<file path="config.mk">
export PLATFORM = ihp-sg13g2
export DESIGN_NAME = serial_subtractor
export DESIGN_NICKNAME = d
export VERILOG_FILES = /design/src/rtl/serial_subtractor.sv
export SDC_FILE = /design/constraint.sdc
export NUM_CORES = 1
export LEC_CHECK = 0
export CAP_MARGIN = 20
export CORE_MARGIN = 20
export CORE_UTILIZATION = 50
export CTS_CLUSTER_SIZE = 5
export DETAILED_ROUTE_END_ITERATION = 16
export DONT_BUFFER_PORTS = 1
export HOLD_SLACK_MARGIN = 0.06
export PLACE_DENSITY = 0.67
export SLEW_MARGIN = 0
export SYNTH_ARGS = -nofsm -noshare
export SYNTH_HDL_FRONTEND = slang
export SYNTH_SLANG_ARGS = --single-unit
</file>
<file path="constraint.sdc">
create_clock -name serial_subtractor_clk -period 1.66 [get_ports serial_subtractor_clk]
set_clock_uncertainty 0.1 [all_clocks]
set_input_delay 0.332 -clock serial_subtractor_clk [delete_from_list [all_inputs] [get_ports serial_subtractor_clk]]
set_output_delay 0.332 -clock serial_subtractor_clk [all_outputs]
set_load 0.1 [all_outputs]
</file>
<file path="src/rtl/serial_subtractor.sv">
// rtl/serial_subtractor.sv - bit-serial subtractor, LSB first, one bit per clock
// Start/done handshake; diff, borrow_out and overflow hold until the next completion.
module serial_subtractor #(
  parameter int WIDTH = 8
) (
  input  logic             serial_subtractor_clk,
  input  logic             serial_subtractor_rst,
  input  logic             serial_subtractor_start,
  input  logic [WIDTH-1:0] serial_subtractor_a,
  input  logic [WIDTH-1:0] serial_subtractor_b,
  input  logic             serial_subtractor_borrow_in,
  output logic             serial_subtractor_busy,
  output logic             serial_subtractor_done,
  output logic [WIDTH-1:0] serial_subtractor_diff,
  output logic             serial_subtractor_borrow_out,
  output logic             serial_subtractor_overflow
);

  localparam int CW = $clog2(WIDTH);
  localparam logic [CW-1:0] LAST = CW'(WIDTH - 1);

  typedef enum logic [1:0] {IDLE, SHIFT, DONE} state_t;

  state_t state, state_next;

  logic [WIDTH-1:0] a_sr, b_sr, res_sr, res_next;
  logic [CW-1:0]    cnt;
  logic             borrow, borrow_next, res_bit;
  logic             a_msb, b_msb;
  logic             accept, last_bit;

  assign accept   = serial_subtractor_start && (state == IDLE || state == DONE);
  assign last_bit = (state == SHIFT) && (cnt == LAST);

  // Registered full-subtractor cell: borrow feeds back through a flop.
  assign res_bit     = a_sr[0] ^ b_sr[0] ^ borrow;
  assign borrow_next = (~a_sr[0] & b_sr[0]) | (~(a_sr[0] ^ b_sr[0]) & borrow);
  assign res_next    = {res_bit, res_sr[WIDTH-1:1]};

  always_ff @(posedge serial_subtractor_clk or posedge serial_subtractor_rst) begin
    if (serial_subtractor_rst) begin
      state <= IDLE;
    end else begin
      state <= state_next;
    end
  end

  always_comb begin
    state_next = state;
    case (state)
      IDLE:    if (serial_subtractor_start) state_next = SHIFT;
      SHIFT:   if (cnt == LAST) state_next = DONE;
      DONE:    state_next = serial_subtractor_start ? SHIFT : IDLE;
      default: state_next = IDLE;
    endcase
  end

  always_ff @(posedge serial_subtractor_clk or posedge serial_subtractor_rst) begin
    if (serial_subtractor_rst) begin
      a_sr                         <= '0;
      b_sr                         <= '0;
      res_sr                       <= '0;
      cnt                          <= '0;
      borrow                       <= 1'b0;
      a_msb                        <= 1'b0;
      b_msb                        <= 1'b0;
      serial_subtractor_diff       <= '0;
      serial_subtractor_borrow_out <= 1'b0;
      serial_subtractor_overflow   <= 1'b0;
    end else if (accept) begin
      a_sr   <= serial_subtractor_a;
      b_sr   <= serial_subtractor_b;
      res_sr <= '0;
      cnt    <= '0;
      borrow <= serial_subtractor_borrow_in;
      a_msb  <= serial_subtractor_a[WIDTH-1];
      b_msb  <= serial_subtractor_b[WIDTH-1];
    end else if (state == SHIFT) begin
      a_sr   <= {1'b0, a_sr[WIDTH-1:1]};
      b_sr   <= {1'b0, b_sr[WIDTH-1:1]};
      res_sr <= res_next;
      borrow <= borrow_next;
      cnt    <= cnt + CW'(1);
      if (last_bit) begin
        serial_subtractor_diff       <= res_next;
        serial_subtractor_borrow_out <= borrow_next;
        // Signed overflow: operand signs differ and result sign departs from the minuend.
        serial_subtractor_overflow   <= (a_msb != b_msb) && (res_bit != a_msb);
      end
    end
  end

  assign serial_subtractor_busy = (state == SHIFT);
  assign serial_subtractor_done = (state == DONE);

endmodule

</file>
# Yosys cells after proc, flatten, opt, wreduce, memory -nomap -nowiden
# Cells that the tools add are included.
[totals] elab_cells=49 in_bits=20 output_inout_bits=12 ff_bits=42
[op_classes] n_addsub=1 n_bitwise=8 n_mux=14 eq_ne=7 n_reduce_logical=8
[op_table] operator="$mux 8" n=6
[op_table] operator="$mux 3" n=2
[op_table] operator="$pmux 2 s3" n=1
[op_table] operator="$mux 2" n=2
[op_table] operator="$add 3x1->3 const B" n=1
[op_table] operator="$eq 3x3->1 const B" n=1
[op_table] operator="$logic_and 1x1->1" n=3
[op_table] operator="$mux 1" n=3
[op_table] operator="$not 1->1" n=3
[op_table] operator="$reduce_and 3->1" n=1
[op_table] operator="$and 1x1->1" n=2
[op_table] operator="$eq 2x1->1 const B" n=1
[op_table] operator="$eq 2x2->1 const B" n=1
[op_table] operator="$logic_not 2->1" n=1
[op_table] operator="$ne 1x1->1" n=2
[op_table] operator="$ne 2x1->1 const B" n=1
[op_table] operator="$ne 2x2->1 const B" n=1
[op_table] operator="$reduce_and 2->1" n=1
[op_table] operator="$reduce_bool 2->1" n=1
[op_table] operator="$xor 1x1->1" n=2
[op_table] operator="$logic_or 1x1->1" n=1
[op_table] operator="$or 1x1->1" n=1

# Logic depth before layout (Yosys ltp)
[logic_depth] word_depth=6 depth_mapped=6 depth_no_buf=5

# Worst setup path before layout
# No wires, ideal clock.
[synth_timing] path_type="reg-to-output" start="register state[1]" end="output serial_subtractor_done" n_path_buf=0 stages_incl_launch_ff=2 required_time_ps=1228 slack_ps=421 arrival_time_ps=807 cell_sequence="dfrbpq_1 -> nor2b_1"
[synth_between] elab_chain_len=1
[synth_rtl] item="start: declaration" line="24" rtl="state_t state, state_next;"
[synth_rtl] item="start signal: assignment" line="44" rtl="state <= state_next;"
[synth_rtl] item="$eq 2x2->1" line="94" rtl="assign serial_subtractor_done = (state == DONE);"
[synth_rtl] item="end: declaration" line="13" rtl="output logic serial_subtractor_done,"
# No other way between the ends.

# Worst setup path in the final report
[layout_timing] start="register state[1]" end="output serial_subtractor_busy"
[layout_between] elab_chain_len=1
[layout_rtl] item="$eq 2x1->1" line="93" rtl="assign serial_subtractor_busy = (state == SHIFT);"
[layout_rtl] item="end: declaration" line="12" rtl="output logic serial_subtractor_busy,"
# No other way between the ends.

==> results.json <==
{
  "ys_seq_area_share_pct": 63.6,
  "arrival_ns": 0.87,
  "power.leakage_uw": 0.180,
  "wl_per_cell_um": 28.2,
  "status": "finished, final reports clean",
  "drt_first_pass_iters": 3,
  "die_area_sq_um": 14300,
  "powerDensity_nw_per_um2": 1080,
  "cts_resized": 0,
  "grt_overflow": 0,
  "die_h_um": 119,
  "ant_nets": 0,
  "cts_tree": "built",
  "rsz0062_at_grt": "no",
  "placement.io_buffers": 0,
  "routed_wl_um": 5050,
  "crit_path_end_kind": "output pin",
  "synth_cell_type_count": 23,
  "htree_levels": 3,
  "crit_chain": "nand2b_2 -> inv_4 -> buf_2",
  "min_period_ns": 1.30,
  "slew_viol_final": 0,
  "via_per_inst": 6.44,
  "synth_ff_type": "dfrbpq_1",
  "clk_latency_ns": 0.22,
  "grt_usage_pct": 5.38,
  "syn_area_sq_um": 3160,
  "avgSynthCellArea_sq_um": 21.0,
  "post-route-util_pct": 56.3,
  "crit_path_top_delay_cell": "buf_2",
  "timing.critical_path.buf_inv": 2,
  "ir_drop_mv": 5.09,
  "start_util_pct": 52.7,
  "crit_required_ns": 1.23,
  "fmax_mhz": 766,
  "ys_seq_elements": 41,
  "nWellTaps": 0,
  "num_antenna_cells": 0,
  "syn_nets": 170,
  "antenna_found_initial": 0,
  "clockBufferDepth": 2,
  "root_buffer": "buf_4",
  "slew_headroom_pct": 82.0,
  "start_kind": "flip-flop",
  "synth_area_leaders": "dfrbpq_1, a22oi_1, mux2_1",
  "drt_iter0_drc": 35,
  "max_stage_delay_ns": 0.26,
  "cts_setup_buffers": 0,
  "grt_pass1_wl_um": 7960,
  "maxCapViolCount": 0,
  "gp_congestion": 0.504,
  "die_w_um": 119,
  "pin_count": 32,
  "cts.sinks": 41,
  "holdCritPathClass": "primary input to flip-flop",
  "fin_crit_sh_pct": 78.6,
  "cts_made_buffers": 9,
  "crit_type": "flip-flop to output pin",
  "grt_max_degree": 9,
  "vias": 1153,
  "core_sq_um": 5990,
  "setup_tns_ns": 0,
  "clkSlewWorstSetupHoldPaths_ns": 0.04,
  "synth_top_area_share_pct": 63.6,
  "synth.yosys.warnings": 1,
  "drive_gt1_share_pct": 14.5,
  "cp_top_family": "buffers and inverters",
  "crit_fanout": 8,
  "fp-row-count": 20,
  "finalNetCount": 194,
  "setup_viol": 0,
  "netlist_instances": 150,
  "drv_fanout": 0,
  "post-route-drc-count": 0,
  "hold_viol": 0,
  "area_growth_pct": 6.78,
  "dp_hpwl_um": 3960,
  "grt_pass1_vias": 1191,
  "yosys.area.top_type": "dfrbpq_1",
  "tightest_slew_ns": 0.452,
  "cts_hold_buf": 0
}
## logic make-up after synthesis
kind of cell	share of synthesized area (%)
AO/OA/AOI/OAI	10.4
multiplexers	6.32
buffers and inverters	5.52
AND/OR/NAND/NOR	12.8
XOR/XNOR	1.38
flip-flops	63.6
## per-layer routing
metal,routed length (um),share of wire [%],GRT usage [%],up-vias
Metal4,58,1.1,0,0
Metal2,2860,57,15.1,542
Metal1,-,-,-,603
Metal5,0,0,0,-
Metal3,2130,42,7.49,8
## placed cells by master, fill, tap and decap left out
cell / count
nor2b_1: 2
nor2_2: 2
o21ai_1: 5
buf_1: 18
nor2_1: 2
nor2b_2: 1
a22oi_1: 24
nand3_1: 2
dfrbpq_1: 41
nand2_1: 20
a21o_1: 1
nand2b_2: 1
xnor2_1: 2
mux2_1: 11
a21oi_1: 1
nand2_2: 10
nand3b_1: 1
inv_4: 1
inv_1: 18
buf_2: 2
nand2b_1: 4
buf_4: 9
xor2_1: 1
## where the power goes
part / total [uW] / switching (uW) / internal, uW
Clock: 434 / 222 / 212
Combinational: 752 / 421 / 332
Sequential: 2470 / 530 / 1940
Total: 3660 / 1170 / 2480
## final timing paths
path / startpoint / endpoint / slack [ns] / depth (start not counted)
setup / recovery: state[1]$_DFFE_PP0P_ / serial_subtractor_busy / 0.36 / 3
hold / removal: serial_subtractor_b[7] / b_sr[7]$_DFFE_PP0P_ / 0.13 / 2
setup reg to reg: cnt[0]$_DFFE_PP0P_ / serial_subtractor_diff[4]$_DFFE_PP0P_ / 0.43 / 4
hold reg to reg: a_sr[2]$_DFFE_PP0P_ / a_sr[2]$_DFFE_PP0P_ / 0.19 / 2
max in group asynchronous: serial_subtractor_rst / b_sr[6]$_DFFE_PP0P_ / 0.81 / 3
min in group asynchronous: serial_subtractor_rst / res_sr[3]$_DFFE_PP0P_ / 0.27 / 1
## worst register-to-register path: stages (launching register included)
cell	delay, ns
dfrbpq_1	0.23
nand3_1	0.16
nor2_2	0.19
buf_1	0.21
mux2_1	0.20
## per-stage QoR
| step | setup WS (ns) | hold slack, ns | total power (uW) | instance area [sq um] | cells |
|---|---|---|---|---|---|
| final | 0.355 | 0.133 | 3660 | 3370 | 179 |
| after global routing | 0.278 | 0.117 | 3840 | 3370 | 179 |
| after CTS | 0.336 | 0.124 | 3690 | 3370 | 179 |
| after detailed placement | 0.440 | 0.179 | 3250 | 3200 | 163 |
| after global placement | 0.535 | 0.177 | 3210 | 3200 | 163 |
| after floorplan | 0.306 | 0.166 | 3080 | 3160 | 150 |
## cell type report
type / instances / area (sq um)
Fill cell: 328 / 2620
Clock buffer: 9 / 131
Sequential cell: 41 / 2010
Clock inverter: 7 / 38.1
Multi-Input combinational cell: 90 / 974
Inverter: 12 / 70.8
Timing Repair Buffer: 20 / 149
## registers in the layout, indices dropped and copies added, names as in the netlist
signal,cells
b_msb,1
borrow,1
cnt,3
serial_subtractor_overflow,1
a_sr,8
a_msb,1
serial_subtractor_diff,8
serial_subtractor_borrow_out,1
state,2
res_sr,7
b_sr,8
## synth_stat cells, types with 2 or more instances
cell type / count
buf_8: 3
nand2b_1: 4
inv_1: 11
xnor2_1: 2
o21ai_1: 5
buf_1: 2
mux2_1: 11
nand3_1: 2
nor2b_1: 2
dfrbpq_1: 41
nand2_1: 20
nand2_2: 10
nor2_1: 2
nor2_2: 2
a22oi_1: 24
buf_2: 2
(Power assumes the default switching activity.)
